[src/rtl/dbg_sb_pkg.sv]
// Shared types and bus field widths for the debug system-bus masters.
package dbg_sb_pkg;

    localparam int BURST_W_DEF = 8;
    localparam int SB_AD_W     = 32;
    localparam int SB_BE_W     = 4;
    localparam int SB_BSZ_W    = 8;

    typedef enum logic [2:0] {
        ST_IDLE,
        ST_REQ,
        ST_BEGIN,
        ST_WRITE,
        ST_READ,
        ST_END,
        ST_ABORT
    } sb_state_e;

endpackage

[src/rtl/dbg_sb_watchdog.sv]
// Progress watchdog: counts enabled cycles since the last clear and flags
// expiry once TIMEOUT_CYCLES have elapsed; saturates until cleared.
module dbg_sb_watchdog #(
    parameter int TIMEOUT_CYCLES = 1024
) (
    input  logic clk_i,
    input  logic rst_n_i,
    input  logic clear_i,
    input  logic enable_i,
    output logic expired_o
);

    localparam int CNT_W = $clog2(TIMEOUT_CYCLES + 1);
    localparam logic [CNT_W-1:0] CNT_MAX = CNT_W'(TIMEOUT_CYCLES);

    logic [CNT_W-1:0] count_d, count_q;

    // Clear has priority over counting; counter holds at the limit.
    always_comb begin
        count_d = count_q;
        if (clear_i) begin
            count_d = '0;
        end else if (enable_i && (count_q != CNT_MAX)) begin
            count_d = count_q + CNT_W'(1);
        end
    end

    // Counter register.
    always_ff @(posedge clk_i or negedge rst_n_i) begin
        if (!rst_n_i) count_q <= '0;
        else          count_q <= count_d;
    end

    assign expired_o = (count_q == CNT_MAX);

endmodule

[src/rtl/dbg_sb_master.sv]
// Debug system-bus master: one burst command at a time, bus arbitration,
// begin/data/end sequencing, completion / error / timeout reporting.
//
// state    | meaning
// ---------+-----------------------------------------------------------
// IDLE     | ready for a command, bus outputs quiet
// REQ      | requesting the bus, waiting for grant
// BEGIN    | one cycle: address, burst size, byte enables, direction
// WRITE    | streaming write words, holding a word while slave is busy
// READ     | collecting read beats until the slave ends the transfer
// END      | one cycle: end-of-transaction strobe
// ABORT    | one cycle: bus error or watchdog, end strobe if bus owned
module dbg_sb_master
    import dbg_sb_pkg::*;
#(
    parameter int TIMEOUT_CYCLES = 1024,
    parameter int BURST_W        = BURST_W_DEF
) (
    input  logic                sb_clock_i,
    input  logic                sb_reset_n_i,
    input  logic                cmd_valid_i,
    output logic                cmd_ready_o,
    input  logic                cmd_write_i,
    input  logic [31:0]         cmd_address_i,
    input  logic [BURST_W-1:0]  cmd_burst_i,
    input  logic [3:0]          cmd_byte_enables_i,
    input  logic [31:0]         wdata_i,
    input  logic                wdata_valid_i,
    output logic                wdata_ready_o,
    output logic [31:0]         rdata_o,
    output logic                rdata_valid_o,
    output logic                done_o,
    output logic                error_o,
    output logic                sb_request_o,
    input  logic                sb_grant_i,
    output logic [31:0]         sb_address_data_o,
    output logic [3:0]          sb_byte_enables_o,
    output logic [7:0]          sb_burst_size_o,
    output logic                sb_read_n_write_o,
    output logic                sb_begin_transaction_o,
    output logic                sb_end_transaction_o,
    output logic                sb_data_valid_o,
    input  logic [31:0]         sb_address_data_i,
    input  logic                sb_end_transaction_i,
    input  logic                sb_data_valid_i,
    input  logic                sb_busy_i,
    input  logic                sb_error_i
);

    localparam int CW = BURST_W + 1;
    localparam logic [CW-1:0] ONE = CW'(1);

    sb_state_e              state_d, state_q;
    logic                   write_d, write_q;
    logic [SB_AD_W-1:0]     addr_d, addr_q;
    logic [BURST_W-1:0]     burst_d, burst_q;
    logic [SB_BE_W-1:0]     cmd_be_d, cmd_be_q;
    logic [CW-1:0]          beats_left_d, beats_left_q;
    logic [CW-1:0]          words_left_d, words_left_q;
    logic                   cmd_ready_d, cmd_ready_q;
    logic                   request_d, request_q;
    logic                   begin_d, begin_q;
    logic                   end_d, end_q;
    logic [SB_AD_W-1:0]     ad_d, ad_q;
    logic [SB_BE_W-1:0]     be_d, be_q;
    logic [SB_BSZ_W-1:0]    bsz_d, bsz_q;
    logic                   rnw_d, rnw_q;
    logic                   dv_d, dv_q;
    logic                   done_d, done_q;
    logic                   error_d, error_q;
    logic [31:0]            rdata_d, rdata_q;
    logic                   rdata_valid_d, rdata_valid_q;

    logic wd_clear, wd_enable, wd_expired;
    logic beat_accept, read_beat, wdata_load;

    dbg_sb_watchdog #(.TIMEOUT_CYCLES(TIMEOUT_CYCLES)) u_watchdog (
        .clk_i     (sb_clock_i),
        .rst_n_i   (sb_reset_n_i),
        .clear_i   (wd_clear),
        .enable_i  (wd_enable),
        .expired_o (wd_expired)
    );

    // Next word may be loaded whenever the output slot is free or draining.
    assign wdata_ready_o = ((state_q == ST_BEGIN) || (state_q == ST_WRITE)) && write_q &&
                           (words_left_q != '0) && (!dv_q || !sb_busy_i);
    assign wdata_load  = wdata_ready_o && wdata_valid_i;
    assign beat_accept = (state_q == ST_WRITE) && dv_q && !sb_busy_i;
    assign read_beat   = (state_q == ST_READ) && sb_data_valid_i && (beats_left_q != '0);

    // Next-state, command latch, beat counting, status pulses, read capture.
    always_comb begin
        state_d       = state_q;
        write_d       = write_q;
        addr_d        = addr_q;
        burst_d       = burst_q;
        cmd_be_d      = cmd_be_q;
        beats_left_d  = beats_left_q;
        words_left_d  = words_left_q;
        done_d        = 1'b0;
        error_d       = 1'b0;
        rdata_d       = '0;
        rdata_valid_d = 1'b0;
        wd_clear      = 1'b0;
        wd_enable     = 1'b0;
        case (state_q)
            ST_IDLE: begin
                if (cmd_valid_i && cmd_ready_q) begin
                    write_d      = cmd_write_i;
                    addr_d       = cmd_address_i;
                    burst_d      = cmd_burst_i;
                    cmd_be_d     = cmd_byte_enables_i;
                    beats_left_d = CW'(cmd_burst_i) + ONE;
                    words_left_d = CW'(cmd_burst_i) + ONE;
                    wd_clear     = 1'b1;
                    state_d      = ST_REQ;
                end
            end
            ST_REQ: begin
                wd_enable = 1'b1;
                if (sb_grant_i) begin
                    wd_clear = 1'b1;
                    state_d  = ST_BEGIN;
                end else if (wd_expired) begin
                    state_d = ST_ABORT;
                end
            end
            ST_BEGIN: begin
                if (sb_error_i) state_d = ST_ABORT;
                else            state_d = write_q ? ST_WRITE : ST_READ;
            end
            ST_WRITE: begin
                wd_enable = 1'b1;
                if (beat_accept) begin
                    beats_left_d = beats_left_q - ONE;
                    wd_clear     = 1'b1;
                end
                if (sb_error_i)                                state_d = ST_ABORT;
                else if (beat_accept && beats_left_q == ONE)   state_d = ST_END;
                else if (!beat_accept && wd_expired)           state_d = ST_ABORT;
            end
            ST_READ: begin
                wd_enable = 1'b1;
                if (read_beat) begin
                    beats_left_d = beats_left_q - ONE;
                    wd_clear     = 1'b1;
                    if (!sb_error_i) begin
                        rdata_d       = sb_address_data_i;
                        rdata_valid_d = 1'b1;
                    end
                end
                if (sb_error_i) begin
                    state_d = ST_ABORT;
                end else if (sb_end_transaction_i) begin
                    state_d = ST_IDLE;
                    // A slave ending early is a short read.
                    if (beats_left_d == '0) done_d  = 1'b1;
                    else                    error_d = 1'b1;
                end else if (!read_beat && wd_expired) begin
                    state_d = ST_ABORT;
                end
            end
            ST_END: begin
                if (sb_error_i) begin
                    state_d = ST_ABORT;
                end else begin
                    state_d = ST_IDLE;
                    done_d  = 1'b1;
                end
            end
            ST_ABORT: begin
                state_d = ST_IDLE;
                error_d = 1'b1;
            end
            default: state_d = ST_IDLE;
        endcase
        if (wdata_load) words_left_d = words_left_q - ONE;
    end

    // Bus and handshake outputs decoded from the state being entered, so
    // every bus output is a flop and is quiet whenever the bus is not owned.
    always_comb begin
        cmd_ready_d = 1'b0;
        request_d   = 1'b0;
        begin_d     = 1'b0;
        end_d       = 1'b0;
        ad_d        = '0;
        be_d        = '0;
        bsz_d       = '0;
        rnw_d       = 1'b0;
        dv_d        = 1'b0;
        case (state_d)
            ST_IDLE: cmd_ready_d = 1'b1;
            ST_REQ, ST_READ: request_d = 1'b1;
            ST_BEGIN: begin
                request_d = 1'b1;
                begin_d   = 1'b1;
                ad_d      = addr_q;
                be_d      = cmd_be_q;
                bsz_d     = SB_BSZ_W'(burst_q);
                rnw_d     = !write_q;
            end
            ST_WRITE: begin
                request_d = 1'b1;
                if (wdata_load) begin
                    ad_d = wdata_i;
                    dv_d = 1'b1;
                end else if (dv_q && sb_busy_i) begin
                    ad_d = ad_q;
                    dv_d = 1'b1;
                end
            end
            ST_END: begin
                request_d = 1'b1;
                end_d     = 1'b1;
            end
            ST_ABORT: end_d = (state_q != ST_REQ);
            default: ;
        endcase
    end

    // State, command and output registers.
    always_ff @(posedge sb_clock_i or negedge sb_reset_n_i) begin
        if (!sb_reset_n_i) begin
            state_q       <= ST_IDLE;
            write_q       <= 1'b0;
            addr_q        <= '0;
            burst_q       <= '0;
            cmd_be_q      <= '0;
            beats_left_q  <= '0;
            words_left_q  <= '0;
            cmd_ready_q   <= 1'b0;
            request_q     <= 1'b0;
            begin_q       <= 1'b0;
            end_q         <= 1'b0;
            ad_q          <= '0;
            be_q          <= '0;
            bsz_q         <= '0;
            rnw_q         <= 1'b0;
            dv_q          <= 1'b0;
            done_q        <= 1'b0;
            error_q       <= 1'b0;
            rdata_q       <= '0;
            rdata_valid_q <= 1'b0;
        end else begin
            state_q       <= state_d;
            write_q       <= write_d;
            addr_q        <= addr_d;
            burst_q       <= burst_d;
            cmd_be_q      <= cmd_be_d;
            beats_left_q  <= beats_left_d;
            words_left_q  <= words_left_d;
            cmd_ready_q   <= cmd_ready_d;
            request_q     <= request_d;
            begin_q       <= begin_d;
            end_q         <= end_d;
            ad_q          <= ad_d;
            be_q          <= be_d;
            bsz_q         <= bsz_d;
            rnw_q         <= rnw_d;
            dv_q          <= dv_d;
            done_q        <= done_d;
            error_q       <= error_d;
            rdata_q       <= rdata_d;
            rdata_valid_q <= rdata_valid_d;
        end
    end

    assign cmd_ready_o            = cmd_ready_q;
    assign sb_request_o           = request_q;
    assign sb_begin_transaction_o = begin_q;
    assign sb_end_transaction_o   = end_q;
    assign sb_address_data_o      = ad_q;
    assign sb_byte_enables_o      = be_q;
    assign sb_burst_size_o        = bsz_q;
    assign sb_read_n_write_o      = rnw_q;
    assign sb_data_valid_o        = dv_q;
    assign done_o                 = done_q;
    assign error_o                = error_q;
    assign rdata_o                = rdata_q;
    assign rdata_valid_o          = rdata_valid_q;

endmodule

[config.mk]
export PLATFORM = asap7
export DESIGN_NAME = dbg_sb_master
export DESIGN_NICKNAME = d
export VERILOG_FILES = /design/src/rtl/dbg_sb_pkg.sv /design/src/rtl/dbg_sb_watchdog.sv /design/src/rtl/dbg_sb_master.sv
export SDC_FILE = /design/constraint.sdc
export NUM_CORES = 1
export LEC_CHECK = 0
export CAP_MARGIN = 20
export CELL_PAD_IN_SITES_DETAIL_PLACEMENT = 1
export CELL_PAD_IN_SITES_GLOBAL_PLACEMENT = 2
export CORE_MARGIN = 1.2
export CORE_UTILIZATION = 42
export CORNER = BC
export CTS_CLUSTER_SIZE = 12
export DETAILED_ROUTE_END_ITERATION = 7
export DONT_BUFFER_PORTS = 1
export GPL_TIMING_DRIVEN = 0
export PLACE_DENSITY_LB_ADDON = 0.25
export SYNTH_ARGS = -nofsm -noshare
export SYNTH_HDL_FRONTEND = slang
export SYNTH_SLANG_ARGS = --single-unit
export TNS_END_PERCENT = 5
[constraint.sdc]
# times in ps, capacitances in fF
create_clock -name sb_clock_i -period 320 [get_ports sb_clock_i]
set_input_delay 16 -clock sb_clock_i [delete_from_list [all_inputs] [get_ports sb_clock_i]]
set_output_delay 16 -clock sb_clock_i [all_outputs]
set_load 5 [all_outputs]
[asap7_excerpts/config.mk]
# Excerpt of asap7/config.mk
# The design's config.mk overrides what is set with ?=.
export DONT_USE_CELLS          = *x1p*_ASAP7* *xp*_ASAP7*
export DONT_USE_CELLS          += SDF* ICG*
export IO_PLACER_H             ?= M4
export IO_PLACER_V             ?= M5
export PLACE_DENSITY ?= 0.60
export MIN_ROUTING_LAYER       ?= M2
export MIN_CLK_ROUTING_LAYER   ?= M4
export MAX_ROUTING_LAYER       ?= M7
[asap7_excerpts/tech.lef]
# Excerpt of asap7/lef/asap7_tech_1x_201209.lef
LAYER M2
  TYPE ROUTING ;
  DIRECTION HORIZONTAL ;
  WIDTH 0.018 ;
  PITCH 0.045 0.036 ;
END M2
LAYER M3
  TYPE ROUTING ;
  DIRECTION VERTICAL ;
  PITCH 0.036 ;
  WIDTH 0.018 ;
END M3
LAYER M4
  TYPE ROUTING ;
  DIRECTION HORIZONTAL ;
  PITCH 0.048 ;
  WIDTH 0.024 ;
END M4
LAYER M5
  TYPE ROUTING ;
  DIRECTION VERTICAL ;
  PITCH 0.048 ;
  WIDTH 0.024 ;
END M5
LAYER M6
  TYPE ROUTING ;
  DIRECTION HORIZONTAL ;
  PITCH 0.064 ;
  WIDTH 0.032 ;
END M6
LAYER M7
  TYPE ROUTING ;
  DIRECTION VERTICAL ;
  PITCH 0.064 ;
  WIDTH 0.032 ;
  TYPE ROUTING ;
  DIRECTION VERTICAL ;
END M7
# Excerpt of asap7/lef/asap7sc7p5t_28_R_1x_220121a.lef
SITE asap7sc7p5t
  CLASS CORE ;
  SIZE 0.054 BY 0.270 ;
END asap7sc7p5t
[asap7_excerpts/setRC.tcl]
# Excerpt of asap7/setRC.tcl
# Resistance in kohm and capacitance in fF, per um of wire. Final timing uses extracted values instead.
set_layer_rc -layer M2 -resistance 4.62311E-02 -capacitance 1.84542E-01
set_layer_rc -layer M3 -resistance 3.63251E-02 -capacitance 1.53955E-01
set_layer_rc -layer M4 -resistance 2.03083E-02 -capacitance 1.89434E-01
set_layer_rc -layer M5 -resistance 1.93005E-02 -capacitance 1.71593E-01
set_layer_rc -layer M6 -resistance 1.18619E-02 -capacitance 1.76146E-01
set_layer_rc -layer M7 -resistance 1.25311E-02 -capacitance 1.47030E-01
set_wire_rc -signal -resistance 3.23151E-02 -capacitance 1.73323E-01
set_wire_rc -clock -resistance 5.13971E-02 -capacitance 1.44549E-01
[asap7_excerpts/cells.lib]
/* Excerpt of the cell library that the flow read, with its values unchanged. Cells: for some kinds
   of gate, the type with the most instances after synthesis of the first run. It also covers part
   of the worst setup path after layout of the first run. Some of that path's arcs have their delay
   table, with only the index points near the path's slews and loads. Of an arc's conditions, only
   those that set its delay on the path are kept. All files have the units and conditions of the
   first. Everything else is left out. */
/* asap7/lib/NLDM/asap7sc7p5t_AO_RVT_FF_nldm_211120.lib.gz */
library (asap7sc7p5t_AO_RVT_FF_nldm_211120) {
  delay_model : table_lookup;
  capacitive_load_unit (1,ff);
  leakage_power_unit : "1pW";
  time_unit : "1ps";
  voltage_unit : "1V";
  nom_temperature : 0;
  nom_voltage : 0.77;
  operating_conditions (PVT_0P77V_0C) {
    process : 1;
    temperature : 0;
    voltage : 0.77;
  }
  lu_table_template (delay_template_7x7_x1) {
    variable_1 : input_net_transition;
    variable_2 : total_output_net_capacitance;
  }
  cell (AO21x1_ASAP7_75t_R) {
    area : 0.08748;
    leakage_power () {
      value : 82.0151;
    }
    pin (Y) {
      direction : output;
      function : "(A1 * A2) + (B)";
    }
    pin (A1) {
      direction : input;
      capacitance : 0.620008;
    }
    pin (A2) {
      direction : input;
      capacitance : 0.634173;
    }
    pin (B) {
      direction : input;
      capacitance : 0.634463;
    }
  }
  cell (AOI221x1_ASAP7_75t_R) {
    area : 0.20412;
    pin (Y) {
      direction : output;
      function : "(!A1 * !B1 * !C) + (!A1 * !B2 * !C) + (!A2 * !B1 * !C) + (!A2 * !B2 * !C)";
      timing () {
        related_pin : "C";
        timing_sense : negative_unate;
        timing_type : combinational;
        when : "(A1 * !A2 * B1 * !B2)";
        cell_fall (delay_template_7x7_x1) {
          index_1 ("10, 20, 40");
          index_2 ("5.76, 11.52");
          values ( \
            "27.5456, 47.57", \
            "30.5601, 50.5855", \
            "37.0183, 57.06" \
          );
        }
      }
    }
    pin (A1) {
      direction : input;
      capacitance : 0.975663;
    }
    pin (A2) {
      direction : input;
      capacitance : 0.929709;
    }
    pin (B1) {
      direction : input;
      capacitance : 0.978058;
    }
    pin (B2) {
      direction : input;
      capacitance : 0.937198;
    }
    pin (C) {
      direction : input;
      capacitance : 0.953341;
    }
  }
}
/* asap7/lib/NLDM/asap7sc7p5t_INVBUF_RVT_FF_nldm_220122.lib.gz */
library (asap7sc7p5t_INVBUF_RVT_FF_nldm_211120) {
  lu_table_template (delay_template_7x7_x1) {
    variable_1 : input_net_transition;
    variable_2 : total_output_net_capacitance;
  }
  cell (BUFx2_ASAP7_75t_R) {
    area : 0.0729;
    pin (Y) {
      direction : output;
      function : "A";
      timing () {
        related_pin : "A";
        timing_sense : positive_unate;
        timing_type : combinational;
        cell_fall (delay_template_7x7_x1) {
          index_1 ("10, 20, 40, 80");
          index_2 ("2.88, 5.76, 11.52");
          values ( \
            "17.2451, 21.0313, 27.9712", \
            "20.3794, 24.1683, 31.066", \
            "25.2633, 29.1814, 36.1697", \
            "32.0679, 36.0939, 43.2757" \
          );
        }
      }
    }
    pin (A) {
      direction : input;
      capacitance : 0.577042;
    }
  }
  cell (INVx1_ASAP7_75t_R) {
    area : 0.04374;
    leakage_power () {
      value : 32.6162;
    }
    pin (Y) {
      direction : output;
      function : "!A";
    }
    pin (A) {
      direction : input;
      capacitance : 0.683716;
    }
  }
  cell (INVx2_ASAP7_75t_R) {
    area : 0.05832;
    pin (Y) {
      direction : output;
      function : "!A";
      timing () {
        related_pin : "A";
        timing_sense : negative_unate;
        timing_type : combinational;
        cell_rise (delay_template_7x7_x1) {
          index_1 ("20, 40, 80, 160");
          index_2 ("1.44, 2.88, 5.76");
          values ( \
            "8.25895, 11.2629, 15.8389", \
            "10.978, 14.9511, 21.1601", \
            "14.7425, 20.1642, 28.4331", \
            "20.3441, 27.3995, 38.5863" \
          );
        }
      }
    }
    pin (A) {
      direction : input;
      capacitance : 1.32045;
    }
  }
}
/* asap7/lib/NLDM/asap7sc7p5t_SIMPLE_RVT_FF_nldm_211120.lib.gz */
library (asap7sc7p5t_SIMPLE_RVT_FF_nldm_250407) {
  lu_table_template (delay_template_7x7) {
    variable_1 : input_net_transition;
    variable_2 : total_output_net_capacitance;
  }
  cell (AND3x1_ASAP7_75t_R) {
    area : 0.08748;
    cell_leakage_power : 64.4823;
    leakage_power () {
      value : 64.4823;
    }
    pin (Y) {
      direction : output;
      function : "(A * B * C)";
    }
    pin (A) {
      direction : input;
      capacitance : 0.653322;
    }
    pin (B) {
      direction : input;
      capacitance : 0.612447;
    }
    pin (C) {
      direction : input;
      capacitance : 0.645417;
    }
  }
  cell (AND3x2_ASAP7_75t_R) {
    area : 0.10206;
    pin (Y) {
      direction : output;
      function : "(A * B * C)";
      timing () {
        related_pin : "B";
        timing_sense : positive_unate;
        timing_type : combinational;
        cell_rise (delay_template_7x7) {
          index_1 ("10, 20");
          index_2 ("2.88, 5.76");
          values ( \
            "24.3906, 29.2467", \
            "26.3911, 31.2366" \
          );
        }
      }
    }
    pin (A) {
      direction : input;
      capacitance : 0.654126;
    }
    pin (B) {
      direction : input;
      capacitance : 0.612335;
    }
    pin (C) {
      direction : input;
      capacitance : 0.645518;
    }
  }
  cell (NOR2x1_ASAP7_75t_R) {
    area : 0.08748;
    cell_leakage_power : 45.8729;
    leakage_power () {
      value : 45.8729;
    }
    pin (Y) {
      direction : output;
      function : "(!A * !B)";
    }
    pin (A) {
      direction : input;
      capacitance : 1.08944;
    }
    pin (B) {
      direction : input;
      capacitance : 1.10419;
    }
  }
}
/* asap7/lib/NLDM/asap7sc7p5t_SEQ_RVT_FF_nldm_220123.lib */
library (asap7sc7p5t_SEQ_RVT_FF_nldm_220123) {
  cell (DFFASRHQNx1_ASAP7_75t_R) {
    area : 0.37908;
    leakage_power () {
      value : 190.671;
    }
    pin (QN) {
      direction : output;
      function : "IQN";
    }
    pin (CLK) {
      direction : input;
      capacitance : 0.503152;
    }
    pin (D) {
      direction : input;
      capacitance : 0.623429;
    }
    pin (RESETN) {
      direction : input;
      capacitance : 0.802909;
    }
    pin (SETN) {
      direction : input;
      capacitance : 1.16446;
    }
    ff (IQN,IQNN) {
      clear : "!SETN";
      clocked_on : "CLK";
      next_state : "!D";
      preset : "!RESETN";
    }
  }
}
* After elaboration in Yosys (flattened, before gate mapping)
Cells that the tools add are included.
** Operators by class
- $add $sub $neg :: 4
- Eq/ne operators :: 19
- Multiplexer cells :: 55
- Reduce and logical (&&, ||, !) cells :: 35
** Operators with widths (count)
- $mux W32 :: 5
- $pmux W32 S2 :: 1
- $mux W9 :: 6
- $mux W3 :: 12
- $pmux W9 S3 :: 1
- $mux W11 :: 2
- $mux W1 :: 21
- $eq A3 B3 Y1 const B :: 6
- $pmux W3 S6 :: 1
- $reduce_bool A9 Y1 :: 2
- $sub A9 B1 Y9 const B :: 2
- $logic_and A1 B1 Y1 :: 14
- $eq A3 B2 Y1 const B :: 4
- $add A11 B1 Y11 const B :: 1
- $eq A11 B11 Y1 const B :: 1
- $ne A11 B11 Y1 const B :: 1
- $add A8 B1 Y9 const B :: 1
- $eq A9 B1 Y1 const B :: 1
- $logic_not A9 Y1 :: 1
- $mux W8 :: 1
- $eq A3 B1 Y1 const B :: 2
- $logic_not A3 Y1 :: 2
- $pmux W1 S2 :: 3
- $reduce_bool A2 Y1 :: 3
- other kinds (12) :: 19
** Word-level totals
- Flip-flop bits (word level) :: 162

* Depth between registers and ports, before layout
Gate-level depths: netlist of the first run.
- Depth in word-level cells :: 12
- Depth in mapped cells :: 10

* Hierarchy
A second synthesis of the first run with hierarchy kept.
** Unflattened totals
- Cells, all modules :: 830
- Area total of the unflattened synthesis :: 119.454 um^2
** By module, submodules not included
- dbg_sb_master :: times used 1, cells each 774, area an instance 110.939 um^2, seq. area each 57.241 um^2
- dbg_sb_watchdog :: times used 1, cells each 56, area an instance 8.515 um^2, seq. area each 4.170 um^2

* Least setup slack after synthesis of the first run
OpenSTA, ideal clock, no wires.
- Kind :: reg2reg
- From :: register state_q[0]
- To :: register ad_q[0], in the netlist sb_address_data_o[0]
- Setup time :: 15.4 ps
- Arrival time :: 233.5 ps
- Data required time :: 304.6 ps
- Setup slack :: 71.1 ps
- Stages on the path, launching flop included :: 10
- Cell sequence :: DFFASRHQNx1 -> INVx2 -> BUFx3 -> OR4x1 -> OR2x2 -> AND4x1 -> OA211x2 -> BUFx6f -> BUFx12f -> AOI22x1
** On the way
- Word-level cells in the longest chain between the ends :: 11
- Elaborated cells between the ends (all ways) :: 35
- Those cells by class :: eq/ne: 8; mux: 12; reduce/logical: 15
** Ends and longest elaborated chain
- start: declaration :: RTL line dbg_sb_master.sv:53 : sb_state_e state_d, state_q;
- start signal: assignment :: RTL line dbg_sb_master.sv:247 : state_q <= state_d;
- $eq A3 B3 Y1 or $eq A3 B2 Y1 (tied branches)
- $logic_and A1 B1 Y1 (on tied branches) (2 in series) :: RTL line dbg_sb_master.sv:90, dbg_sb_master.sv:89
- $logic_not A1 Y1 (on tied branches) :: RTL line dbg_sb_master.sv:160, dbg_sb_master.sv:141
- $logic_and A1 B1 Y1 (on tied branches) :: RTL line dbg_sb_master.sv:160, dbg_sb_master.sv:141
- $mux W3 (on tied branches) :: RTL line dbg_sb_master.sv:160, dbg_sb_master.sv:141
- $mux W3 (on tied branches) :: RTL line dbg_sb_master.sv:155, dbg_sb_master.sv:140
- $mux W3 (on tied branches) :: RTL line dbg_sb_master.sv:153, dbg_sb_master.sv:139
- $pmux W3 S6 :: RTL line dbg_sb_master.sv:107 : case (state_q)
- $eq A3 B2 Y1 :: RTL line dbg_sb_master.sv:193 : case (state_d)
- $pmux W32 S2 or $ne A3 B3 Y1 (tied branches)
- end signal: assignment :: RTL line dbg_sb_master.sv:237 : ad_q <= '0;
- end signal: assignment :: RTL line dbg_sb_master.sv:258 : ad_q <= ad_d;
- end: declaration :: RTL line dbg_sb_master.sv:64 : logic [SB_AD_W-1:0] ad_d, ad_q;
Parallel ways exist; a longest one is shown, timed or not.
A chain may end at the register's enable or synchronous reset.

* Worst setup path after layout of the first run
- From :: register state_q[0]
- To :: register ad_q[18], in the netlist sb_address_data_o[18]
Same word-level chain as after synthesis.

* Use of the excerpt's cells after synthesis of the first run
** Instances and area
- DFFASRHQNx1 :: count 162, area 61.411 um^2
- INVx1 :: count 109, area 4.768 um^2
- AO21x1 :: count 63, area 5.511 um^2
- NOR2x1 :: count 60, area 5.249 um^2
- AND3x1 :: count 59, area 5.161 um^2
- BUFx2 :: count 48, area 3.499 um^2
- INVx2 :: count 5, area 0.292 um^2
- AOI221x1 :: count 4, area 0.816 um^2
- AND3x2 :: count 1, area 0.102 um^2
- types not in the excerpt (36) :: count 308, area 35.969 um^2
- all cells :: count 819, area 122.778 um^2

* Cell delays on the worst setup path of the routed design of the first run
Loads are pin plus wire capacitance. Wire resistance can move a delay away from a plain table lookup.
** Start of the path
- Kind :: reg2reg
- Launch clock arrival :: 62.9 ps
** Arcs
- DFFASRHQNx1 :: arc CLK to QN, edge in and out rise to fall, wire delay to the input 0.0 ps, input transition 12.9 ps, fanout 8, load 7.05 fF, cell delay 61.8 ps
- INVx2 :: arc A to Y, edge in and out fall to rise, wire delay to the input 0.8 ps, input transition 48.6 ps, fanout 3, load 2.41 fF, cell delay 14.6 ps
- AND3x2 :: arc B to Y, edge in and out rise to rise, wire delay to the input 0.1 ps, input transition 18.0 ps, fanout 4, load 5.55 fF, cell delay 30.2 ps
- NAND2x2 :: arc B to Y, edge in and out rise to fall, wire delay to the input 0.5 ps, input transition 23.9 ps, fanout 4, load 5.22 fF, cell delay 13.6 ps
- BUFx2 :: arc A to Y, edge in and out fall to fall, wire delay to the input 0.4 ps, input transition 19.2 ps, fanout 7, load 8.14 fF, cell delay 26.4 ps
- INVx2 :: arc A to Y, edge in and out fall to rise, wire delay to the input 0.4 ps, input transition 24.5 ps, fanout 3, load 2.13 fF, cell delay 10.4 ps
- OR4x1 :: arc A to Y, edge in and out rise to rise, wire delay to the input 0.1 ps, input transition 12.6 ps, fanout 2, load 2.26 fF, cell delay 16.2 ps
- AOI221x1 :: arc C to Y, edge in and out rise to fall, wire delay to the input 0.3 ps, input transition 16.4 ps, fanout 8, load 6.78 fF, cell delay 32.1 ps
- BUFx2 :: arc A to Y, edge in and out fall to fall, wire delay to the input 1.9 ps, input transition 74.1 ps, fanout 10, load 7.70 fF, cell delay 36.8 ps
- AO221x1 :: arc A1 to Y, edge in and out fall to fall, wire delay to the input 1.6 ps, input transition 25.7 ps, fanout 1, load 1.61 fF, cell delay 26.8 ps
- AOI22x1 :: arc B2 to Y, edge in and out fall to rise, wire delay to the input 0.2 ps, input transition 13.5 ps, fanout 1, load 0.80 fF, cell delay 10.8 ps
- BUFx2 :: arc A to Y, edge in and out rise to rise, wire delay to the input 0.1 ps, input transition 16.9 ps, fanout 1, load 0.75 fF, cell delay 15.1 ps
** End of the path
- Arrival time :: 364.1 ps
- Data required time :: 368.5 ps
- Setup slack :: 4.4 ps

==> results.sh, run 1 <==
export IMPL_first_global_vias=9034
export IMPL_clkSinkCount=162
export IMPL_drt_total_wl_mm=4.04
export IMPL_required_ps=369
export IMPL_p_leak_uw=0.0909
export IMPL_place_congestion=0.541
export IMPL_seq_area_frac_synth_pct=50.0
export IMPL_tightest_slew_ps=142
export IMPL_cts_max_path_buffers=2
export IMPL_route_m4_wl_um=396
export IMPL_fmax_mhz=3170
export IMPL_port_buffers=0
export IMPL_crit_path_top_delay_cell="DFFASRHQNx1"
export IMPL_power_density_nw_per_um2=18900
export IMPL_dieArea_um2=380
export IMPL_synth_area_leader_cell="DFFASRHQNx1"
export IMPL_worstPathCellList="INVx2 -> AND3x2 -> NAND2x2 -> BUFx2 -> INVx2 -> OR4x1 -> AOI221x1 -> BUFx2 -> AO221x1 -> AOI22x1 -> BUFx2"
export IMPL_clock_root_buffer="BUFx4"
export IMPL_die_w_um=19.5
export IMPL_syn2layout_area_growth_pct=42.2
export IMPL_fp_row_count=62
export IMPL_finalWorstSetupSlack_ps=4.41
export IMPL_setup_viol=0
export IMPL_drc=0
export IMPL_synth_top_cell_area_share_pct=50.0
export IMPL_path_class="reg2reg"
export IMPL_cpPeakStageDelay_ps=62
export IMPL_power_total_uw=3300
export IMPL_grt_ovfl_total=0
export IMPL_grt_max_degree=142
export IMPL_crit_path_start_kind="flop"
export IMPL_drt_iter0_drc=369
export IMPL_avgViaCountPerCell=6.86
export IMPL_yosysWarnings=1
export IMPL_synthArstFlopShare_pct=100
export IMPL_fin_crit_ps=316
export IMPL_fin_worst_skew_ps=6.46
export IMPL_clock_latency_ps=66
export IMPL_start_util_pct=43.1
export IMPL_route_m3_wl_mm=2.14
export IMPL_vias=11141
export IMPL_clk_pin_slew_worst_paths_ps=13
export IMPL_drive_gt1_share_pct=45.9
export IMPL_drt_pass1_iter_count=4
export IMPL_run_status="finished clean"
export IMPL_finalSetupTns_ps=0
export IMPL_ir_worst_vdd_uv=6470
export IMPL_syn_area_um2=123
export IMPL_die_h_um=19.5
export IMPL_period_share_pct=98.6
export IMPL_wl_per_cell_um=2.49
export IMPL_wl_m2_mm=1.30
export IMPL_cp_common_cell="BUFx2"
export IMPL_hpwl_mm=2.20
export IMPL_yosys_top_cells_area="DFFASRHQNx1, AO21x1, AO221x1"
export IMPL_timing_slew_headroom_pct=55.7
export IMPL_syn_avg_cell_area_um2=0.150
export IMPL_synth_main_ff_cell="DFFASRHQNx1"
export IMPL_ys_types=45
export IMPL_end_kind="flop"
export IMPL_numCtsBuffers=17
export IMPL_crit_path_max_fanout=10
export IMPL_num_antenna_cells=0
export IMPL_track_usage_pct=10.1
export IMPL_slew_violations=0
export IMPL_dp_slack_ps=43.8
export IMPL_cts_tree="done"
export IMPL_arrival_ps=364
export IMPL_synthCells=819
export IMPL_grt_pass1_wl_mm=4.91
export IMPL_nets=1605
export IMPL_hold_viol=0
export IMPL_pin_count=204
export IMPL_yosys_register_bits=162
export IMPL_fillCellCount=2228
export IMPL_drv_cap=0
export IMPL_core_area_um2=285
export IMPL_final_util_pct=61.3
export IMPL_htreeDepth=4
export IMPL_min_path_type="in2reg"
export IMPL_antenna_left=0
## state kept, by name, summed over array words and instances (netlist names), 3 cells and up
signal / count
sb_byte_enables_o: 4
cmd_be_q: 4
sb_burst_size_o: 8
state_q: 3
rdata_o: 32
beats_left_q: 9
addr_q: 32
u_watchdog.count_q: 11
words_left_q: 9
burst_q: 8
sb_address_data_o: 32
## routing by layer
| metal | vias up | GRT usage (%) | part of all wire [%] |
|---|---|---|---|
| M2 | 6174 | 22.1 | 32 |
| M3 | 840 | 20.7 | 53 |
| M5 | 0 | 3.67 | 4.9 |
| M4 | 179 | 2.92 | 9.8 |
| M1 | 3948 | - | - |
| M7 | - | 0 | 0 |
| M6 | 0 | 0 | 0 |
## final cells by class
type                            count  area [µm²]  share of cell area, %
Inverter                          115        5.13                   2.94
Buffer                             58        5.04                   2.89
Clock inverter                     10        1.08                  0.618
Clock buffer                       22        4.16                   2.38
Sequential cell                   162        61.4                   35.2
Timing Repair Buffer              488        35.9                   20.6
Multi-Input combinational cell    483        51.1                   29.3
Tap cell                          124        3.62                   2.07
Tie cell                          162        7.09                   4.06
## power by group
| part | internal [µW] | leakage (µW) | total (µW) | switching [µW] |
|---|---|---|---|---|
| sequential | 866 | 0.0173 | 1040 | 178 |
| clock | 378 | 0.00455 | 703 | 324 |
| combinational | 767 | 0.0690 | 1560 | 790 |
## through the flow
step	std cells	area, µm²	hold slack [ps]
6_report	1624	175	0.457
5_1_grt	1624	175	-1.74
4_1_cts	1366	156	-29.8
3_3_place_gp	1104	133	11.9
2_1_floorplan	980	130	-0.903
3_5_place_dp	1104	133	12.5
## cells in the mapped netlist (5+ instances only)
cell         number
OR3x1            14
AO32x1            6
XNOR2x2          11
INVx2             5
OA21x2           10
OR4x1             6
AO221x1          37
INVx1           109
NOR2x1           60
OA211x2           5
OAI21x1           8
AOI22x1          34
AND4x1           13
XOR2x2            9
AND5x1            5
OR2x2            35
AOI21x1           6
AND3x1           59
BUFx2            48
AO21x1           63
AND2x2           23
NAND2x1          50
DFFASRHQNx1     162
## worst max-delay path: cells and delay by family, from the launching register on
| kind | cells | cell delay, ps |
|---|---|---|
| buf+inv | 5 | 103 |
| compound gates | 3 | 70 |
| flops | 1 | 62 |
| simple gates | 3 | 60 |
## placed cells by master, fill, tap and decap left out, types with 5 or more instances in the layout
cell	Yosys	final
OR4x1	6	6
AO221x1	37	37
AND4x1	13	13
AOI21x1	6	6
AO21x1	63	63
NAND2x1	50	50
OR3x1	14	14
INVx1	109	109
INVx2	5	5
OA21x2	10	10
AND5x1	5	5
AND2x2	23	23
INVx3	1	5
TIEHIx1	1	162
OAI21x1	8	8
XOR2x2	9	9
AO32x1	6	6
AND3x1	59	59
XNOR2x2	11	11
AOI22x1	34	34
OR2x2	35	35
OA211x2	5	5
NOR2x1	60	60
DFFASRHQNx1	162	162
BUFx2	48	536
BUFx10	0	16
## cell families after synthesis
family | after synthesis | share of synthesized area, %
AOI/OAI and AO/OA | 183 | 18.1
DFF | 162 | 50.0
and+or+nand+nor | 280 | 20.9
xor gates and xnor gates | 20 | 2.61
other | 1 | 0.0356
buffers and inverters | 173 | 8.29
## path summary, 6_finish.rpt
| path | start | endpoint | slack, ps | cells past startpoint |
|---|---|---|---|---|
| min reg2reg | sb_address_data_o[29] | sb_address_data_o[29] | 39 | 1 |
| min in group asynchronous | sb_reset_n_i | beats_left_q[8] | 4 | 5 |
| max in group asynchronous | sb_reset_n_i | rdata_o[11] | 223 | 6 |
| min | cmd_address_i[10] | addr_q[10] | 0.5 | 5 |
| max | state_q[0] | sb_address_data_o[18] | 4 | 11 |
| max reg2reg | state_q[0] | sb_address_data_o[18] | 4 | 11 |
## what timing repair did
item	4_1_cts	5_1_grt
hold buffers	230	257
hold endpoints to repair	301	146
setup buffers	0	0
Note: power is estimated with default switching activity, not from simulation.
==> run 2, diff against run 1 <==
--- a/config.mk
+++ b/config.mk
@@ -6,9 +6,9 @@
 export NUM_CORES = 1
 export LEC_CHECK = 0
 export CAP_MARGIN = 20
-export CELL_PAD_IN_SITES_DETAIL_PLACEMENT = 1
+export CELL_PAD_IN_SITES_DETAIL_PLACEMENT = 2
 export CELL_PAD_IN_SITES_GLOBAL_PLACEMENT = 2
-export CORE_MARGIN = 1.2
+export CORE_MARGIN = 3
 export CORE_UTILIZATION = 42
 export CORNER = BC
 export CTS_CLUSTER_SIZE = 12
==> constraint.sdc (replaced) <==
# times in ps, capacitances in fF
create_clock -name sb_clock_i -period 307 [get_ports sb_clock_i]
set_input_delay 15.35 -clock sb_clock_i [delete_from_list [all_inputs] [get_ports sb_clock_i]]
set_output_delay 15.35 -clock sb_clock_i [all_outputs]
set_load 5 [all_outputs]
==> run 2 against run 1 <==
Compared with the run above:
- the run now fails in 5_1_grt
- synthesized area unchanged
- synthesized cell count unchanged
==> results.sh, run 2 <==
export IMPL_seq_area_frac_synth_pct=50.0
export IMPL_clkSinkCount=162
export IMPL_yosys_register_bits=162
export IMPL_error_line="[ERROR DPL-0033] detailed placement checks failed during check placement."
export IMPL_synth_main_ff_cell="DFFASRHQNx1"
export IMPL_clock_root_buffer="BUFx4"
export IMPL_cts_hold_fix_buffers=230
export IMPL_htreeDepth=4
export IMPL_synthCells=819
export IMPL_yosys_cell_count_top_type="DFFASRHQNx1"
export IMPL_ys_types=45
export IMPL_lastStage="5_1_grt"
export IMPL_hpwl_mm=2.70
export IMPL_grt_max_degree=74
export IMPL_syn_area_um2=123
export IMPL_synth_area_leader_cell="DFFASRHQNx1"
export IMPL_yosysWarnings=1
export IMPL_synth_top_cell_area_share_pct=50.0
export IMPL_pin_count=204
export IMPL_netlist_top_cells_count="DFFASRHQNx1, INVx1, AO21x1"
export IMPL_syn_avg_cell_area_um2=0.150
export IMPL_yosys_top_cells_area="DFFASRHQNx1, AO21x1, AO221x1"
export IMPL_port_buffers=0
export IMPL_worstEndpointType="register data pin"
export IMPL_run_status="did not finish"
export IMPL_synthArstFlopShare_pct=100
export IMPL_grt_worst_setup_endpoint="sb_address_data_o[9]$_DFFE_PN0P_/D"
export IMPL_numCtsBuffers=17
export IMPL_fp_row_count=62
export IMPL_post_cts_repair_setup_buffers=0
export IMPL_die_w_um=23.1
export IMPL_die_h_um=23.1
export IMPL_place_congestion=0.543
export IMPL_cts_max_path_buffers=2
export IMPL_start_util_pct=43.0
## run 2: cell counts after synthesis
No cell type changed its count.
## run 2: logic make-up after synthesis
family | Yosys count | share of synthesized area (%)
compound gates | 183 | 18.1
simple gates | 280 | 20.9
xor+xnor | 20 | 2.61
flops | 162 | 50.0
other cells | 1 | 0.0356
buf+inv | 173 | 8.29
## run 2: through the flow
step | std cells | utilization (%) | instance area, µm² | hold WS, ps | setup WS [ps]
after floorplan | 980 | - | 130 | -1.55 | 58.1
after detailed placement | 1104 | 46.7 | 133 | 6.32 | 31.3
after global placement | 1104 | 46.7 | 133 | 6.56 | 32.8
after CTS | 1366 | 54.7 | 156 | -31.3 | 5.88
==> run 3, diff against run 2 <==
--- a/config.mk
+++ b/config.mk
@@ -6,16 +6,13 @@
 export NUM_CORES = 1
 export LEC_CHECK = 0
 export CAP_MARGIN = 20
-export CELL_PAD_IN_SITES_DETAIL_PLACEMENT = 2
-export CELL_PAD_IN_SITES_GLOBAL_PLACEMENT = 2
 export CORE_MARGIN = 3
-export CORE_UTILIZATION = 42
+export CORE_UTILIZATION = 40
 export CORNER = BC
-export CTS_CLUSTER_SIZE = 12
 export DETAILED_ROUTE_END_ITERATION = 7
 export DONT_BUFFER_PORTS = 1
 export GPL_TIMING_DRIVEN = 0
-export PLACE_DENSITY_LB_ADDON = 0.25
+export PLACE_DENSITY_LB_ADDON = 0.15
 export SYNTH_ARGS = -nofsm -noshare
 export SYNTH_HDL_FRONTEND = slang
 export SYNTH_SLANG_ARGS = --single-unit
==> run 3 against run 2 <==
Compared with the run above:
- the run now ends clean
==> results.sh, run 3 (synthesized netlist as in run 1, its figures left out) <==
export IMPL_run_status="finished clean"
export IMPL_reg2reg_from="state_q[0]"
export IMPL_layout_commonest_cell="BUFx2"
export IMPL_use_m2_pct=15.6
export IMPL_clock_root_buffer="BUFx4"
export IMPL_place_congestion=0.557
export IMPL_port_buffers=0
export IMPL_num_antenna_cells=0
export IMPL_cpPeakStageDelay_ps=43
export IMPL_tightest_slew_ps=159
export IMPL_drive_gt1_share_pct=46.2
export IMPL_wl_per_cell_um=2.32
export IMPL_min_path_type="in2reg"
export IMPL_grt_max_degree=142
export IMPL_required_ps=356
export IMPL_crit_path_start_kind="flop"
export IMPL_clkSinkCount=162
export IMPL_drt_total_wl_mm=3.80
export IMPL_p_leak_uw=0.0900
export IMPL_cts_max_path_buffers=2
export IMPL_fillCellCount=1518
export IMPL_start_util_pct=41.4
export IMPL_fmax_mhz=3360
export IMPL_htreeDepth=4
export IMPL_grt_pass1_wl_mm=5.13
export IMPL_power_share_switching_pct=38.4
export IMPL_p_switching_uw=1310
export IMPL_combPwrFrac_pct=48.3
export IMPL_vias=10677
export IMPL_crit_start="state_q[0]"
export IMPL_avgViaCountPerCell=6.53
export IMPL_clk_pin_slew_worst_paths_ps=14
export IMPL_drv_cap=0
export IMPL_timing_slew_headroom_pct=50.5
export IMPL_busiest_layer="M2"
export IMPL_clock_latency_ps=64
export IMPL_die_w_um=23.5
export IMPL_cp_common_cell="BUFx2"
export IMPL_worstHoldStart="cmd_burst_i[7]"
export IMPL_first_global_vias=8749
export IMPL_antenna_left=0
export IMPL_core_area_um2=297
export IMPL_clockPowerShare_pct=20.1
export IMPL_crit_path_max_fanout=10
export IMPL_cts_tree="done"
export IMPL_slew_violations=0
export IMPL_track_usage_pct=7.38
export IMPL_dp_slack_ps=32.2
export IMPL_grt_ovfl_total=0
export IMPL_numCtsBuffers=17
export IMPL_hold_viol=0
export IMPL_hpwl_mm=2.53
export IMPL_drt_pass1_iter_count=4
export IMPL_finalWorstSetupSlack_ps=9.02
export IMPL_setup_viol=0
export IMPL_ir_worst_vdd_uv=9160
export IMPL_rsz0062_at_grt="false"
export IMPL_arrival_ps=347
export IMPL_p_int_uw=2100
export IMPL_finalSetupTns_ps=0
export IMPL_period_share_pct=97.1
export IMPL_drt_iter0_drc=218
export IMPL_fin_crit_ps=298
export IMPL_hold_ws_ps=2.20
export IMPL_use_m3_pct=14.5
export IMPL_power_density_nw_per_um2=19400
export IMPL_m4_usage_pct=3.00
export IMPL_worstPathCellList="BUFx6f -> INVx2 -> AND3x2 -> NAND2x2 -> BUFx2 -> INVx2 -> OR4x1 -> AOI221x1 -> BUFx2 -> AO221x1 -> AOI22x1 -> BUFx2"
export IMPL_fin_worst_skew_ps=4.77
export IMPL_path_class="reg2reg"
export IMPL_crit_path_top_delay_cell="DFFASRHQNx1"
export IMPL_drc=0
export IMPL_end_kind="flop"
export IMPL_nets=1616
export IMPL_seqPwrFrac_pct=31.6
export IMPL_dieArea_um2=553
export IMPL_layout_common_cells="BUFx2, DFFASRHQNx1, TIEHIx1"
export IMPL_fp_row_count=63
export IMPL_syn2layout_area_growth_pct=42.7
export IMPL_die_h_um=23.5
export IMPL_pin_count=204
-- run 3: metal layers --
layer  up-vias  wire [µm]
M6           0          0
M5           0        252
M2        5806       1280
M1        3969          -
M7           -          0
M4         157        408
M3         745       1860
-- run 3: worst max-delay path, delay by kind of cell (launching register included) --
family                 cells  cell delay, ps
AOI/OAI and AO/OA          3              66
buffers and inverters      6             111
DFF                        1              43
and+or+nand+nor            3              56
-- run 3: worst paths after layout --
check | to | slack [ps] | depth (start not counted)
hold / removal | words_left_q[7] | 2 | 5
setup reg to reg | sb_address_data_o[18] | 9 | 12
min in group asynchronous | u_watchdog.count_q[1] | 6 | 5
hold reg to reg | sb_address_data_o[30] | 38 | 1
max in group asynchronous | burst_q[4] | 181 | 6
setup / recovery | sb_address_data_o[18] | 9 | 12
-- run 3: area by class of cell --
type	instances	area (µm²)	share of cell area, %
clock buffer	20	3.75	2.14
tap	126	3.67	2.10
clock inverter	11	1.17	0.666
inverter	115	5.13	2.93
timing repair buffer	499	36.8	21.0
sequential	162	61.4	35.0
multi-input combinational	483	51.1	29.2
buffer	58	5.04	2.88
tie	162	7.09	4.04
-- run 3: stage by stage --
| step | utilization, % | total power (µW) | area (µm²) | std cells |
|---|---|---|---|---|
| 2_1_floorplan | - | 2150 | 130 | 980 |
| 3_3_place_gp | 45.0 | 2300 | 133 | 1106 |
| 3_5_place_dp | 45.0 | 2300 | 133 | 1106 |
| 4_1_cts | 52.4 | 3210 | 155 | 1368 |
| 5_1_grt | 59.1 | 3530 | 175 | 1636 |
| 6_report | 59.1 | 3410 | 175 | 1636 |
-- run 3: power groups by stage --
stage                     Clock [µW]  Combinational (µW)  Sequential (µW)
after floorplan                    0                1080             1070
after global placement             0                1210             1090
after detailed placement           0                1210             1090
after CTS                        694                1440             1080
after global routing             719                1720             1090
final                            686                1650             1080
-- run 3: timing repair --
| item | CTS | global route |
|---|---|---|
| hold endpoints to repair | 302 | 179 |
| endpoints found under the setup margin | 0 | 2 |
| hold buffers | 231 | 265 |
| setup buffers | 0 | 2 |
==> run 4, diff against run 3 <==
--- a/config.mk
+++ b/config.mk
@@ -5,12 +5,12 @@
 export SDC_FILE = /design/constraint.sdc
 export NUM_CORES = 1
 export LEC_CHECK = 0
+export BUFFER_PORTS_ARGS = -buffer_cell BUFx4_ASAP7_75t_R
 export CAP_MARGIN = 20
 export CORE_MARGIN = 3
 export CORE_UTILIZATION = 40
 export CORNER = BC
 export DETAILED_ROUTE_END_ITERATION = 7
-export DONT_BUFFER_PORTS = 1
 export GPL_TIMING_DRIVEN = 0
 export PLACE_DENSITY_LB_ADDON = 0.15
 export SYNTH_ARGS = -nofsm -noshare
==> run 4 against run 3 <==
Compared with the run above:
- wire length down 4.0%
- clock power up 3.4%
- critical path depth down 3
- non-clock buffer count up 19
- critical path type unchanged
- power down 1.1%
- via count down 0.68%
- first-iteration DRC count up 42%
- clock-buffer cell count up 3
- clock skew up 0.082 ps
- maximum frequency up 5.7%
==> results.sh, run 4 (synthesized netlist as in run 1, its figures left out) <==
export IMPL_drc=0
export IMPL_path_class="reg2reg"
export IMPL_core_area_um2=297
export IMPL_fmax_mhz=3550
export IMPL_ff_latch_area_um2=61.4
export IMPL_track_usage_pct=7.73
export IMPL_drt_iter0_drc=309
export IMPL_drive_gt1_share_pct=46.9
export IMPL_fp_row_count=63
export IMPL_drv_cap=0
export IMPL_nets=1635
export IMPL_rsz0062_at_grt="false"
export IMPL_layout_commonest_cell="BUFx2"
export IMPL_fin_worst_skew_ps=4.85
export IMPL_wl_per_cell_um=2.20
export IMPL_grt_pass1_wl_mm=5.42
export IMPL_combPwrFrac_pct=47.0
export IMPL_hpwl_mm=2.62
export IMPL_m4_usage_pct=2.97
export IMPL_clock_root_buffer="BUFx4"
export IMPL_power_share_switching_pct=37.3
export IMPL_clock_latency_ps=64
export IMPL_power_total_uw=3370
export IMPL_final_util_pct=61.5
export IMPL_drt_total_wl_mm=3.65
export IMPL_timing_slew_headroom_pct=64.1
export IMPL_dieArea_um2=553
export IMPL_period_share_pct=91.8
export IMPL_antenna_left=0
export IMPL_power_density_nw_per_um2=18500
export IMPL_die_h_um=23.5
export IMPL_end_kind="flop"
export IMPL_multiInputGateArea_um2=51.1
export IMPL_clk_pin_slew_worst_paths_ps=13
export IMPL_crit_path_max_fanout=10
export IMPL_p_leak_uw=0.0966
export IMPL_pin_count=204
export IMPL_tightest_slew_ps=115
export IMPL_drt_pass1_iter_count=4
export IMPL_clockPowerShare_pct=21.0
export IMPL_post_cts_repair_setup_buffers=0
export IMPL_cts_max_path_buffers=2
export IMPL_finalSetupTns_ps=0
export IMPL_reg2reg_from="u_watchdog.count_q[4]"
export IMPL_vias=10604
export IMPL_setup_viol=0
export IMPL_place_congestion=0.546
export IMPL_fillCellCount=1536
export IMPL_numCtsBuffers=17
export IMPL_run_status="finished clean"
export IMPL_grt_max_degree=74
export IMPL_clkSinkCount=162
export IMPL_hold_ws_ps=2.44
export IMPL_crit_path_start_kind="flop"
export IMPL_grt_ovfl_total=0
export IMPL_layout_common_cells="BUFx2, BUFx4, DFFASRHQNx1, TIEHIx1, INVx1"
export IMPL_use_m3_pct=15.0
export IMPL_num_antenna_cells=0
export IMPL_start_util_pct=41.4
export IMPL_use_m2_pct=16.3
export IMPL_busiest_layer="M2"
export IMPL_ir_worst_vdd_uv=6450
export IMPL_cts_tree="done"
export IMPL_cts_resized=0
export IMPL_slew_violations=0
export IMPL_worstHoldStart="wdata_i[26]"
export IMPL_min_path_type="in2reg"
export IMPL_crit_start="u_watchdog.count_q[4]"
export IMPL_fin_crit_ps=282
export IMPL_p_int_uw=2110
export IMPL_p_switching_uw=1260
export IMPL_seqPwrFrac_pct=32.0
export IMPL_htreeDepth=4
export IMPL_required_ps=353
export IMPL_hold_viol=0
export IMPL_die_w_um=23.5
export IMPL_avgViaCountPerCell=6.41
export IMPL_syn2layout_area_growth_pct=48.7
export IMPL_arrival_ps=328
export IMPL_first_global_vias=9707
export IMPL_port_buffers=202
## run 4: changes by cell type in the layout (fill, tap and decap cells not counted)
cell | previous run | this run
BUFx4 | 1 | 203
BUFx2 | 545 | 364
INVx4 | 2 | 1
BUFx3 | 5 | 4
CKINVDCx5p33 | 1 | 0
BUFx12 | 1 | 2
BUFx6f | 3 | 2
BUFx8 | 1 | 2
BUFx16f | 1 | 2
INVx5 | 3 | 2
INVx3 | 6 | 5
## run 4: critical path, stage by stage (launching register included)
cell and delay (ps):
DFFASRHQNx1 58, AND4x1 27, AND4x1 34, NAND2x1 12, AOI221x1 35, INVx3 15, OA211x2 31, BUFx6f 17
BUFx12f 17, AOI22x1 12
## run 4: power groups by stage
stage | registers (µW) | clock network (µW) | logic [µW]
2_1_floorplan | 1070 | 0 | 1080
3_3_place_gp | 1090 | 0 | 1340
3_5_place_dp | 1090 | 0 | 1350
4_1_cts | 1080 | 722 | 1570
5_1_grt | 1090 | 741 | 1660
6_report | 1080 | 709 | 1580
## run 4: final timing paths
| kind | endpoint | slack, ps | depth (start not counted) |
|---|---|---|---|
| setup / recovery | sb_address_data_o[5] | 25 | 9 |
| hold / removal | sb_address_data_o[26] | 2 | 5 |
| setup reg to reg | sb_address_data_o[5] | 25 | 9 |
| hold reg to reg | sb_address_data_o[1] | 39 | 1 |
| max in group asynchronous | error_o | 252 | 5 |
| min in group asynchronous | rdata_o[16] | 5 | 5 |
## run 4: stage by stage
stage / instance area, µm² / cells / setup slack (ps)
floorplan: 130 / 980 / 58.1
global placement: 154 / 1308 / 35.1
detailed placement: 155 / 1310 / 32.9
CTS: 179 / 1609 / 28.5
global route: 183 / 1654 / 16.5
finish: 183 / 1654 / 25.2
## run 4: area by class of cell
type | count | share of cell area (%)
Clock inverter | 7 | 0.319
Tap cell | 126 | 2.01
Tie cell | 162 | 3.88
Buffer | 58 | 2.76
Sequential cell | 162 | 33.6
Timing Repair Buffer | 518 | 24.2
Clock buffer | 23 | 2.37
Multi-Input combinational cell | 483 | 28.0
Inverter | 115 | 2.81
## run 4: routing by layer
metal	vias to the layer above	wire (µm)	share of wire (%)
M7	-	0	0
M3	693	1720	47
M6	0	0	0
M2	5758	1250	34
M4	147	416	11
M1	4006	-	-
M5	0	254	7.0
## run 4: what timing repair did
action	4_1_cts	5_1_grt
endpoints found under the hold margin	158	39
hold buffers	269	45
endpoints found under the setup margin	0	0
